$ cat config.mk
export PLATFORM = asap7
export DESIGN_NAME = mem_access_stage
export DESIGN_NICKNAME = d
export VERILOG_FILES = /design/src/rtl/riscv_mem_pkg.sv /design/src/rtl/lsu_align.sv /design/src/rtl/mem_access_stage.sv
export SDC_FILE = /design/constraint.sdc
export NUM_CORES = 1
export LEC_CHECK = 0
export BUFFER_PORTS_ARGS = -buffer_cell BUFx2_ASAP7_75t_R
export CORE_MARGIN = 0.5
export CORE_UTILIZATION = 43
export CORNER = TC
export DETAILED_ROUTE_END_ITERATION = 10
export PLACE_DENSITY = 0.9
export SYNTH_ARGS = -nofsm -noshare
export SYNTH_HDL_FRONTEND = slang
export SYNTH_HIERARCHICAL = 1
export SYNTH_MINIMUM_KEEP_SIZE = 0
export SYNTH_SLANG_ARGS = --single-unit
$ cat constraint.sdc
# times in ps, capacitances in fF
create_clock -name clk -period 913 [get_ports clk]
set_clock_uncertainty 5 [all_clocks]
set_input_delay 182.6 -clock clk [delete_from_list [all_inputs] [get_ports clk]]
set_output_delay 182.6 -clock clk [all_outputs]
set_load 2 [all_outputs]
$ cat src/rtl/riscv_mem_pkg.sv
// Shared definitions for the MEM stage: funct3 load/store encodings,
// FSM state encoding, access-size decode and the MEM_WB register bundle.
package riscv_mem_pkg;

  localparam int STRB_W = 32 / 8;

  localparam logic [2:0] F3_LB  = 3'b000;
  localparam logic [2:0] F3_LH  = 3'b001;
  localparam logic [2:0] F3_LW  = 3'b010;
  localparam logic [2:0] F3_LBU = 3'b100;
  localparam logic [2:0] F3_LHU = 3'b101;
  localparam logic [2:0] F3_SB  = 3'b000;
  localparam logic [2:0] F3_SH  = 3'b001;
  localparam logic [2:0] F3_SW  = 3'b010;

  typedef enum logic [1:0] {
    ST_IDLE    = 2'd0,
    ST_REQ     = 2'd1,
    ST_RD_WAIT = 2'd2
  } state_e;

  typedef enum logic [1:0] {
    SZ_BYTE,
    SZ_HALF,
    SZ_WORD
  } size_e;

  typedef struct packed {
    logic [31:0] pc;
    logic [4:0]  rd;
    logic [31:0] alu_result;
    logic [1:0]  mem2reg;
    logic        reg_write;
    logic [31:0] instr;
    logic [31:0] mem_data;
  } mem_wb_t;

  // Unknown load encodings are treated as full-word accesses.
  function automatic size_e access_size(input logic [2:0] funct3, input logic is_store);
    if (is_store) begin
      case (funct3)
        F3_SB:   return SZ_BYTE;
        F3_SH:   return SZ_HALF;
        F3_SW:   return SZ_WORD;
        default: return SZ_WORD;
      endcase
    end else begin
      case (funct3)
        F3_LB, F3_LBU: return SZ_BYTE;
        F3_LH, F3_LHU: return SZ_HALF;
        F3_LW:         return SZ_WORD;
        default:       return SZ_WORD;
      endcase
    end
  endfunction

endpackage

$ cat src/rtl/lsu_align.sv
// Combinational byte-lane steering: places store data/strobes on the lanes
// selected by the low address bits and extends the selected load lane.
module lsu_align
  import riscv_mem_pkg::*;
(
  input  logic [2:0]        funct3_i,
  input  logic [1:0]        addr_lo_i,
  input  logic [31:0]       store_data_i,
  input  logic [31:0]       load_raw_i,
  output logic [31:0]       write_data_o,
  output logic [STRB_W-1:0] write_strb_o,
  output logic [31:0]       load_data_o
);

  logic [7:0]  ld_byte;
  logic [15:0] ld_half;

  assign ld_byte = load_raw_i[{addr_lo_i, 3'b000} +: 8];
  assign ld_half = addr_lo_i[1] ? load_raw_i[31:16] : load_raw_i[15:0];

  // Replicate store data across lanes and enable only the addressed bytes.
  always_comb begin
    write_data_o = store_data_i;
    write_strb_o = 4'hF;
    unique case (access_size(funct3_i, 1'b1))
      SZ_BYTE: begin
        write_data_o = {4{store_data_i[7:0]}};
        write_strb_o = 4'b0001 << addr_lo_i;
      end
      SZ_HALF: begin
        write_data_o = {2{store_data_i[15:0]}};
        write_strb_o = 4'b0011 << {addr_lo_i[1], 1'b0};
      end
      default: begin
        write_data_o = store_data_i;
        write_strb_o = 4'hF;
      end
    endcase
  end

  // Sign- or zero-extend the selected load lane; other encodings pass the word.
  always_comb begin
    load_data_o = load_raw_i;
    case (funct3_i)
      F3_LB:   load_data_o = {{24{ld_byte[7]}}, ld_byte};
      F3_LBU:  load_data_o = {24'd0, ld_byte};
      F3_LH:   load_data_o = {{16{ld_half[15]}}, ld_half};
      F3_LHU:  load_data_o = {16'd0, ld_half};
      default: load_data_o = load_raw_i;
    endcase
  end

endmodule

$ cat src/rtl/mem_access_stage.sv
// MEM pipeline stage: drives the data-memory req/ack handshake, waits for
// load data, and registers results into MEM_WB. Stalls upstream while an
// access is outstanding. Optional build macro MEM_MISALIGN_CHECK_EN rejects
// misaligned half/word accesses and adds the mem_misalign output.
module mem_access_stage
  import riscv_mem_pkg::*;
#(
  parameter int XLEN = 32
) (
  input  logic              clk,
  input  logic              rst,
  input  logic [XLEN-1:0]   EX_MEM_PC,
  input  logic [4:0]        EX_MEM_rd,
  input  logic [XLEN-1:0]   EX_MEM_ALU_Result,
  input  logic [XLEN-1:0]   EX_MEM_rdata2,
  input  logic              EX_MEM_MemRead,
  input  logic              EX_MEM_MemWrite,
  input  logic [1:0]        EX_MEM_Mem2Reg,
  input  logic              EX_MEM_RegWrite,
  input  logic [XLEN-1:0]   EX_MEM_Instr,
  output logic [XLEN-1:0]   Address,
  output logic              MemRead,
  output logic              MemWrite,
  output logic [XLEN-1:0]   Write_data,
  output logic [STRB_W-1:0] Write_strb,
  input  logic              Mem_Req_Ack,
  input  logic [XLEN-1:0]   Read_data,
  input  logic              Read_data_Valid,
  output logic              Read_data_Ready,
  output logic              mem_stall,
  output logic [XLEN-1:0]   MEM_WB_PC,
  output logic [4:0]        MEM_WB_rd,
  output logic [XLEN-1:0]   MEM_WB_ALU_Result,
  output logic [1:0]        MEM_WB_Mem2Reg,
  output logic              MEM_WB_RegWrite,
  output logic [XLEN-1:0]   MEM_WB_Instr,
  output logic [XLEN-1:0]   MEM_WB_Mem_Data
`ifdef MEM_MISALIGN_CHECK_EN
  ,
  output logic              mem_misalign
`endif
);

  state_e      state_q, state_d;
  mem_wb_t     wb_q, wb_d;
  logic        is_load, is_store, misaligned;
  logic        mem_read_c, mem_write_c, rd_ready_c, stall_c, misalign_c;
  logic [2:0]  funct3;
  logic [1:0]  addr_lo;
  logic [31:0] st_data, load_data;
  logic [3:0]  st_strb;

  // A request carrying both qualifiers is handled as a load.
  assign is_load  = EX_MEM_MemRead;
  assign is_store = EX_MEM_MemWrite & ~EX_MEM_MemRead;
  assign funct3   = EX_MEM_Instr[14:12];
  assign addr_lo  = EX_MEM_ALU_Result[1:0];

`ifdef MEM_MISALIGN_CHECK_EN
  size_e acc_size;
  assign acc_size   = access_size(funct3, is_store);
  assign misaligned = (is_load | is_store) &
                      (((acc_size == SZ_HALF) & addr_lo[0]) |
                       ((acc_size == SZ_WORD) & (addr_lo != 2'b00)));
`else
  assign misaligned = 1'b0;
`endif

  lsu_align u_align (
    .funct3_i     (funct3),
    .addr_lo_i    (addr_lo),
    .store_data_i (EX_MEM_rdata2),
    .load_raw_i   (Read_data),
    .write_data_o (st_data),
    .write_strb_o (st_strb),
    .load_data_o  (load_data)
  );

  // Handshake sequencing: decide request qualifiers, stall and next state.
  always_comb begin
    // NOTE: defaults first so no path through the case leaves a latch.
    state_d     = state_q;
    mem_read_c  = 1'b0;
    mem_write_c = 1'b0;
    rd_ready_c  = 1'b0;
    stall_c     = 1'b0;
    misalign_c  = 1'b0;
    unique case (state_q)
      ST_IDLE, ST_REQ: begin
        state_d = ST_IDLE;
        if (misaligned) begin
          misalign_c = 1'b1;
        end else if (is_load | is_store) begin
          mem_read_c  = is_load;
          mem_write_c = is_store;
          if (!Mem_Req_Ack) begin
            state_d = ST_REQ;
            stall_c = 1'b1;
          end else if (is_load) begin
            state_d = ST_RD_WAIT;
            stall_c = 1'b1;
          end
        end
      end
      ST_RD_WAIT: begin
        rd_ready_c = 1'b1;
        if (Read_data_Valid) state_d = ST_IDLE;
        else                 stall_c = 1'b1;
      end
      default: state_d = ST_IDLE;
    endcase
  end

  // Next MEM_WB contents: the instruction on completion, a bubble while stalled.
  always_comb begin
    wb_d = '0;
    if (!stall_c) begin
      wb_d.pc         = EX_MEM_PC;
      wb_d.rd         = EX_MEM_rd;
      wb_d.alu_result = EX_MEM_ALU_Result;
      wb_d.mem2reg    = EX_MEM_Mem2Reg;
      wb_d.reg_write  = EX_MEM_RegWrite & ~misalign_c;
      wb_d.instr      = EX_MEM_Instr;
      wb_d.mem_data   = (state_q == ST_RD_WAIT) ? load_data : 32'd0;
    end
  end

  // State and MEM_WB registers; reset aborts any access in flight.
  always_ff @(posedge clk or posedge rst) begin
    // NOTE: non-blocking so every register samples the pre-edge values.
    if (rst) begin
      state_q <= ST_IDLE;
      wb_q    <= '0;
    end else begin
      state_q <= state_d;
      wb_q    <= wb_d;
    end
  end

`ifdef MEM_MISALIGN_CHECK_EN
  logic misalign_q;

  // One-cycle registered flag for a rejected misaligned access.
  always_ff @(posedge clk or posedge rst) begin
    if (rst) misalign_q <= 1'b0;
    else     misalign_q <= misalign_c;
  end

  assign mem_misalign = misalign_q;
`endif

  // Handshake outputs are forced low while reset is asserted.
  assign Address         = {EX_MEM_ALU_Result[31:2], 2'b00};
  assign MemRead         = mem_read_c & ~rst;
  assign MemWrite        = mem_write_c & ~rst;
  assign Read_data_Ready = rd_ready_c & ~rst;
  assign mem_stall       = stall_c & ~rst;
  assign Write_data      = st_data;
  assign Write_strb      = MemWrite ? st_strb : 4'h0;

  assign MEM_WB_PC         = wb_q.pc;
  assign MEM_WB_rd         = wb_q.rd;
  assign MEM_WB_ALU_Result = wb_q.alu_result;
  assign MEM_WB_Mem2Reg    = wb_q.mem2reg;
  assign MEM_WB_RegWrite   = wb_q.reg_write;
  assign MEM_WB_Instr      = wb_q.instr;
  assign MEM_WB_Mem_Data   = wb_q.mem_data;

endmodule

==> flow_summary.yaml, run 1 <==
clock_network:
  cts_resized: 0
  cts_setup_buffers: 0
  clockBufferDepth: 2
  cts_hold_buffers: 0
  cts_tree: "done"
  insertion_delay_ps: 83
  cts_sinks: 138
  cts_buffers: 17
  clk_pin_slew_ps: 16
  ctsHtreeMaxLevel: 4
  clock_tree.root_cell: "BUFx4"
cells_and_area:
  syn2layout_area_growth_pct: 37.6
  diodes: 0
  drive_gt1_share_pct: 54.8
  final_area_um2: 132
  fillers: 1086
  final_cells: 1250
  fin_nets: 1301
critical_path:
  worstSetupPathType: "input port to primary output"
  r2r_start: "state_q[1]"
  endpoint_kind: "primary output"
  crit_required_ps: 725
  rrSetupSlack_ps: 559
  rr_worst_depth: 3
  timing.rr.end: "MEM_WB_Instr[5]"
  cp-start-kind: "input port"
  cp.arrival_ps: 437
  crit_fanout: 21
routing:
  wl_um: 2310
  wl_m4_um: 314
  wl_m2_um: 679
  vias_per_cell: 6.04
  drc: 0
  wire_per_inst_um: 1.85
  dr.pass1.iters: 3
  antenna_left: 0
  wl_m3_um: 1150
  drtIter0Drc: 143
  via_count: 7547
floorplan:
  core_um2: 221
  fp.dieW_um: 15.9
  dieArea_um2: 253
  fp-row-count: 55
  initial_core_util_pct: 43.4
  die_height_um: 15.9
  pin_count: 382
yosys:
  avgSynthCellArea_um2: 0.143
  synthesis.area_um2: 95.6
  ys_seq_elements: 138
  yosysSeqAreaShare_pct: 54.7
  yosys.area.top_type: "DFFASRHQNx1"
  synth_cells: 669
  synth.area.top_cells: "DFFASRHQNx1 (55%), OA21x2 (12%), AND2x2 (7.1%)"
  synth_cell_type_count: 32
  synth_warnings: 33
  synth_top_area_share_pct: 54.7
sta:
  period_minus_slack_ps: 625
  rsz0062_at_grt: "false"
  worst_pin_slew_ps: 208
  hold_viol: 0
  max_freq_mhz: 1600
  max_slew_margin_pct: 35.1
  hold_ws_ps: 78.5
  tns_ps: 0
  finalSetupViolations: 0
  fin_crit_sh_pct: 68.5
  slew_violations: 0
worst_hold_path:
  hold_path.class: "flop to flop"
  min_path_cells: 1
  hp-start: "state_q[0]"
  min_to: "state_q[1]"
outcome:
  status: "finished clean"
place:
  dp_cells: 1218
  gp_congestion: 0.628
  portBuffers: 379
  dp_hpwl_um: 1800
  placed_area_um2: 126
flow_run:
  drv_cap: 0
pwr:
  irDropWorstVdd_mv: 1.23
  p_leak_nw: 95.1
  p_per_area_mw_per_mm2: 3150
global_routing:
  grt.total_usage_pct: 10.8
  overflow: 0
  grt_pass1_wl_um: 3460
  grt_pass1_vias: 7350
  grt_max_degree: 105
[synth_stat cells, drive strengths merged]
master       n
AND2        79
AND3        12
AND4         1
AO21        61
AO211        2
AO221       11
AO222        3
AO32         2
AOI21        1
AOI22        1
BUF         81
DFFASRHQN  138
INV        148
NAND2        2
NOR2         3
NOR3         1
OA21       108
OA211        2
OA221        1
OAI21        3
OAI22        1
OR2          3
OR3          3
TIEHI        1
TIELO        1
[worst max-delay path, stage by stage]
cell     delay [ps]
BUFx2            41
INVx1            80
NAND2x1          56
AO21x1           28
AND2x2           19
BUFx2            21
[flip-flops by register name, indices dropped and copies added (netlist names)]
signal,cells
MEM_WB_ALU_Result,32
MEM_WB_Instr,32
MEM_WB_Mem2Reg,2
MEM_WB_Mem_Data,32
MEM_WB_PC,32
MEM_WB_RegWrite,1
MEM_WB_rd,5
state_q,2
[metal layers]
| layer | track usage, % | vias up | share of wire, % |
|---|---|---|---|
| M1 | - | 2820 | - |
| M2 | 20.3 | 3850 | 29 |
| M3 | 22.9 | 663 | 50 |
| M4 | 5.04 | 210 | 14 |
| M5 | 4.79 | 2 | 7.0 |
| M6 | 0 | 2 | 0 |
| M7 | 0 | - | 0 |
[cell families (layout without fill, tap and decap cells)]
| kind of cell | after synthesis | count (layout) | synth area share (%) |
|---|---|---|---|
| and+or+nand+nor | 104 | 104 | 9.73 |
| AOI/OAI and AO/OA | 196 | 196 | 21.5 |
| DFF | 138 | 138 | 54.7 |
| other | 2 | 140 | 0.0915 |
| buffers and inverters | 229 | 562 | 14.0 |
[placed cells by master, fill, tap and decap left out, types with 4 or more instances in the layout]
cell type,n
BUFx2,379
INVx1,146
DFFASRHQNx1,138
TIEHIx1,138
OA21x2,108
AND2x2,78
AO21x1,51
BUFx10,16
AND3x1,12
AO221x1,11
AO21x2,10
INVx4,4
[final cells by class]
cell class | count | area, um^2 | share of cell area (%)
sequential | 138 | 52.3 | 39.8
multi-input combinational | 300 | 29.9 | 22.7
timing repair buffer | 382 | 28.0 | 21.3
inverter | 148 | 6.53 | 4.96
tie | 140 | 6.12 | 4.65
clock buffer | 18 | 3.54 | 2.69
tap | 110 | 3.21 | 2.44
clock inverter | 14 | 2.01 | 1.53
[how the worst max path moves through the flow]
stage                     start             to  slack (ps)
6_report       EX_MEM_Instr[12]  Write_strb[0]         288
2_1_floorplan               rst  Write_strb[0]         224
4_1_cts        EX_MEM_Instr[12]  Write_strb[0]         297
3_5_place_dp   EX_MEM_Instr[12]  Write_strb[0]         298
3_3_place_gp   EX_MEM_Instr[12]  Write_strb[0]         305
5_1_grt        EX_MEM_Instr[12]  Write_strb[0]         282
[metrics by stage]
stage / setup WS (ps) / utilization (%) / power (mW)
final: 288 / 59.7 / 0.415
after detailed placement: 298 / 57.2 / 0.249
after global routing: 282 / 59.7 / 0.428
after CTS: 297 / 59.7 / 0.418
after floorplan: 224 / - / 0.213
after global placement: 305 / 57.2 / 0.247
[report_power, final]
part	total (mW)	switching (mW)	leakage [nW]	internal, mW
Sequential	0.141	0.00448	21.3	0.136
Clock	0.169	0.0801	6.96	0.0889
Combinational	0.105	0.0544	66.9	0.0510
Total	0.415	0.139	95.1	0.276
Note: power is estimated with default switching activity, not from simulation.
==> run 2: changes to the inputs <==
CORE_UTILIZATION = 48   (was 43)
PLACE_DENSITY = 0.94   (was 0.9)
clock period = 645 ps   (was 913 ps; I/O delays follow)
==> run 2 against run 1 <==
Global-route usage increased by 1.3 points. Largest cell class unchanged. Utilization increased by 7.2 points. Register-to-register slack got worse by 210 ps. Total power grew 44%. Hold slack worse by 24 ps. Combinational power rose by 43%. Via count rose by 1.4%. Die area shrank 9.8%. Non-clock buffer count unchanged. Design area increased by 0.20%. Sequential power up 41%. Final cell count shrank 0.48%. Critical path type unchanged.
==> flow_summary.yaml, run 2 (synthesized netlist as in run 1, its figures left out) <==
critical_path:
  path_cells: "BUFx2, INVx1, NAND2x1, AO21x1, AND2x2, BUFx2"
  cp.arrival_ps: 374
  max_stage_delay_ps: 76
  cp_common_cell: "BUFx2"
  timing.rr.end: "MEM_WB_Mem_Data[1]"
  worstSetupPathType: "input port to primary output"
  crit_required_ps: 511
  rr_worst_depth: 3
  cp-start-kind: "input port"
  slowest_stage: "INVx1"
  crit_path_end: "Write_strb[0]"
  startpoint: "EX_MEM_Instr[12]"
  r2r_start: "state_q[1]"
  crit_fanout: 21
  rrSetupSlack_ps: 349
  endpoint_kind: "primary output"
routing:
  wire_per_inst_um: 1.86
  vias_per_cell: 6.15
  dr.pass1.iters: 4
  drc: 0
  wl_m2_um: 682
  via_count: 7656
  wl_m4_um: 345
  antenna_left: 0
  wl_m3_um: 1150
  wl_um: 2310
  drtIter0Drc: 199
outcome:
  status: "finished clean"
floorplan:
  pin_count: 382
  fp.dieW_um: 15.1
  fp-row-count: 52
  die_height_um: 15.1
  core_um2: 197
  initial_core_util_pct: 48.5
  dieArea_um2: 228
sta:
  rsz0062_at_grt: "false"
  tns_ps: 0
  fin_crit_sh_pct: 78.7
  max_freq_mhz: 1970
  hold_ws_ps: 54.3
  period_minus_slack_ps: 508
  finalSetupViolations: 0
  slew_violations: 0
  hold_viol: 0
  worst_pin_slew_ps: 206
  max_slew_margin_pct: 35.7
clock_network:
  clockBufferDepth: 2
  cts_hold_buffers: 0
  insertion_delay_ps: 82
  cts_sinks: 138
  cts_tree: "done"
  clock_tree.root_cell: "BUFx4"
  cts_resized: 0
  cts_buffers: 17
  ctsHtreeMaxLevel: 4
  clk_pin_slew_ps: 18
  cts_setup_buffers: 0
global_routing:
  grt_max_degree: 105
  grt_pass1_vias: 7286
  overflow: 0
  grt.total_usage_pct: 12.1
  grt_pass1_wl_um: 3510
place:
  gp_congestion: 0.592
  dp_cells: 1212
  dp_hpwl_um: 1810
  placed_area_um2: 126
  portBuffers: 379
pwr:
  irDropWorstVdd_mv: 1.92
  power_uw: 596
  p_switching_uw: 203
  intPower_uw: 393
  power_frac_comb_pct: 25.1
  seq_power_share_pct: 33.3
  clkPwrFrac_pct: 41.5
  p_per_area_mw_per_mm2: 4520
  sw_frac_of_total_pct: 34.1
  p_leak_nw: 95.6
flow_run:
  drv_cap: 0
cells_and_area:
  drive_gt1_share_pct: 54.8
  final_common_cell: "BUFx2"
  fillers: 926
  multi_input_comb_area_um2: 29.9
  seq_area_um2: 52.3
  final_cells: 1244
  syn2layout_area_growth_pct: 37.9
  fin_nets: 1301
  final_cell_mix: "BUFx2 (379), INVx1 (146), DFFASRHQNx1 (138), TIEHIx1 (138), OA21x2 (108)"
  diodes: 0
  final_area_um2: 132
worst_hold_path:
  hold_path.class: "input port to flop"
-- run 2: cell type report --
type,count,share of cell area (%)
sequential,138,39.7
multi-input combinational,300,22.6
timing repair buffer,382,21.3
inverter,148,4.95
tie,140,4.64
clock buffer,18,2.69
tap,104,2.30
clock inverter,14,1.81
-- run 2: how the worst min path moves through the flow --
stage	start	to	cells after the start
after floorplan	state_q[0]	state_q[1]	1
after global placement	state_q[0]	state_q[1]	1
after detailed placement	state_q[0]	state_q[1]	1
after CTS	EX_MEM_Instr[8]	MEM_WB_Instr[8]	2
after global routing	EX_MEM_PC[20]	MEM_WB_PC[20]	2
final	EX_MEM_PC[7]	MEM_WB_PC[7]	2
-- run 2: critical path: cells and delay by family --
family / cells / cell delay, ps
buffers and inverters: 3 / 136
and+or+nand+nor: 2 / 74
AOI/OAI and AO/OA: 1 / 27
-- run 2: power by group through the flow --
| stage | Combinational [mW] | Sequential [mW] | Clock [mW] |
|---|---|---|---|
| 3_5_place_dp | 0.149 | 0.203 | 0 |
| 3_3_place_gp | 0.147 | 0.202 | 0 |
| 6_report | 0.150 | 0.199 | 0.247 |
| 5_1_grt | 0.156 | 0.199 | 0.257 |
| 4_1_cts | 0.149 | 0.199 | 0.249 |
| 2_1_floorplan | 0.0997 | 0.202 | 0 |
-- run 2: stage by stage --
step	setup WS, ps	utilization, %
2_1_floorplan	63.3	-
3_3_place_gp	149	63.9
3_5_place_dp	146	63.9
4_1_cts	145	66.9
5_1_grt	131	66.9
6_report	137	66.9
-- run 2: routing by layer --
layer	part of all wire [%]	vias up	global-route usage [%]
M1	-	2820	-
M2	30	3934	23.5
M3	50	723	25.3
M4	15	179	5.90
M5	5.7	0	4.74
M6	0	0	0
M7	0	-	0
==> run 3: changes to the inputs <==
CORE_UTILIZATION = 43   (was 48)
PLACE_DENSITY = 0.9   (was 0.94)
clock period = 405 ps   (was 645 ps; I/O delays follow)
==> run 3 against run 2 <==
Final cell count is 1.1% higher. Sequential power is 59% higher. Clock power up 53%. Design area decreased by 0.10%. First-iteration DRC count shrank 14%. Utilization is 7.2 points lower. Hold slack got worse by 50 ps. Sequential share of layout area barely moved. Total power is 57% higher. Critical path type is now flop to primary output. Critical endpoint is now Write_strb[3].
==> flow_summary.yaml, run 3 (synthesized netlist as in run 1, its figures left out) <==
flow_run:
  drv_cap: 0
clock_network:
  ctsHtreeMaxLevel: 4
  clockBufferDepth: 2
  insertion_delay_ps: 85
  clock_tree.root_cell: "BUFx4"
  cts_tree: "done"
  cts_buffers: 17
  cts_hold_buffers: 0
  clk_pin_slew_ps: 17
  cts_setup_buffers: 0
  cts_sinks: 138
  cts_resized: 0
sta:
  max_slew_margin_pct: 42.4
  finalSetupViolations: 0
  tns_ps: 0
  worst_pin_slew_ps: 184
  period_minus_slack_ps: 359
  hold_viol: 0
  slew_violations: 0
  max_freq_mhz: 2790
  fin_crit_sh_pct: 88.6
  rsz0062_at_grt: "false"
cells_and_area:
  syn2layout_area_growth_pct: 37.7
  final_cell_mix: "BUFx2 (383), INVx1 (146), DFFASRHQNx1 (138), TIEHIx1 (138), OA21x2 (108)"
  multi_input_comb_area_um2: 29.9
  fillers: 1081
  drive_gt1_share_pct: 55.1
  fin_nets: 1309
  final_cells: 1258
  diodes: 0
  seq_area_um2: 52.3
  final_area_um2: 132
  final_common_cell: "BUFx2"
routing:
  drtIter0Drc: 172
  dr.pass1.iters: 4
  wire_per_inst_um: 1.85
  drc: 0
  antenna_left: 0
  via_count: 7626
  wl_um: 2330
  vias_per_cell: 6.06
critical_path:
  path_buf_inv: 1
  crit_cells: 3
  cp-start-kind: "flop"
  crit_family: "simple AND/OR/NAND/NOR gates"
  crit_required_ps: 319
  endpoint_kind: "primary output"
  max_stage_delay_ps: 80
  worstSetupPathType: "flop to primary output"
  crit_fanout: 7
  cp.arrival_ps: 273
  path_cells: "AND4x1, AND2x2, BUFx2"
  slowest_stage: "DFFASRHQNx1"
  rr_worst_depth: 3
pwr:
  p_per_area_mw_per_mm2: 7080
  irDropWorstVdd_mv: 2.65
  p_leak_nw: 96.2
place:
  portBuffers: 379
  gp_congestion: 0.601
  dp_cells: 1224
  dp_hpwl_um: 1810
  placed_area_um2: 127
floorplan:
  fp-row-count: 55
  fp.dieW_um: 15.9
  die_height_um: 15.9
  pin_count: 382
  core_um2: 221
  initial_core_util_pct: 43.4
  dieArea_um2: 253
worst_hold_path:
  hold_path.class: "input port to flop"
  min_path_cells: 2
global_routing:
  grt_max_degree: 105
  grt_pass1_vias: 7279
  grt.total_usage_pct: 10.9
  overflow: 0
  grt_pass1_wl_um: 3500
outcome:
  status: "finished clean"
[run 3: metrics by stage]
stage	power (mW)	setup WS, ps	hold slack (ps)	util, %
3_3_place_gp	0.559	59.7	77.2	57.5
4_1_cts	0.935	46.9	6.04	59.7
2_1_floorplan	0.480	33.1	75.6	-
6_report	0.933	46.0	4.66	59.7
5_1_grt	0.961	34.5	0.229	59.7
3_5_place_dp	0.562	55.3	78.5	57.5
[run 3: per-layer routing]
metal,wire [um],vias to the layer above,GRT usage (%)
M6,0,0,0
M7,0,-,0
M1,-,2836,-
M3,1150,687,22.7
M5,149,0,4.38
M4,363,190,5.77
M2,666,3913,20.9
[run 3: power by group]
part / switching [mW] / internal [mW] / total [mW]
Clock: 0.173 / 0.203 / 0.377
Combinational: 0.123 / 0.117 / 0.240
Sequential: 0.00977 / 0.307 / 0.317
Total: 0.306 / 0.627 / 0.933
[run 3: final timing paths]
kind                                  from            endpoint  slack, ps
max in group asynchronous              rst  MEM_WB_Mem_Data[8]        285
hold reg to reg                 state_q[0]          state_q[1]         74
hold / removal             EX_MEM_Instr[5]     MEM_WB_Instr[5]          5
setup reg to reg                state_q[1]    MEM_WB_Instr[22]        108
setup / recovery                state_q[1]       Write_strb[3]         46
min in group asynchronous              rst    MEM_WB_Instr[30]         30
[run 3: area by class of cell]
type	instances	area share, %
Clock buffer	20	2.82
Clock inverter	12	0.852
Inverter	148	4.96
Multi-Input combinational cell	300	22.7
Sequential cell	138	39.7
Tap cell	110	2.43
Tie cell	140	4.65
Timing Repair Buffer	390	21.9
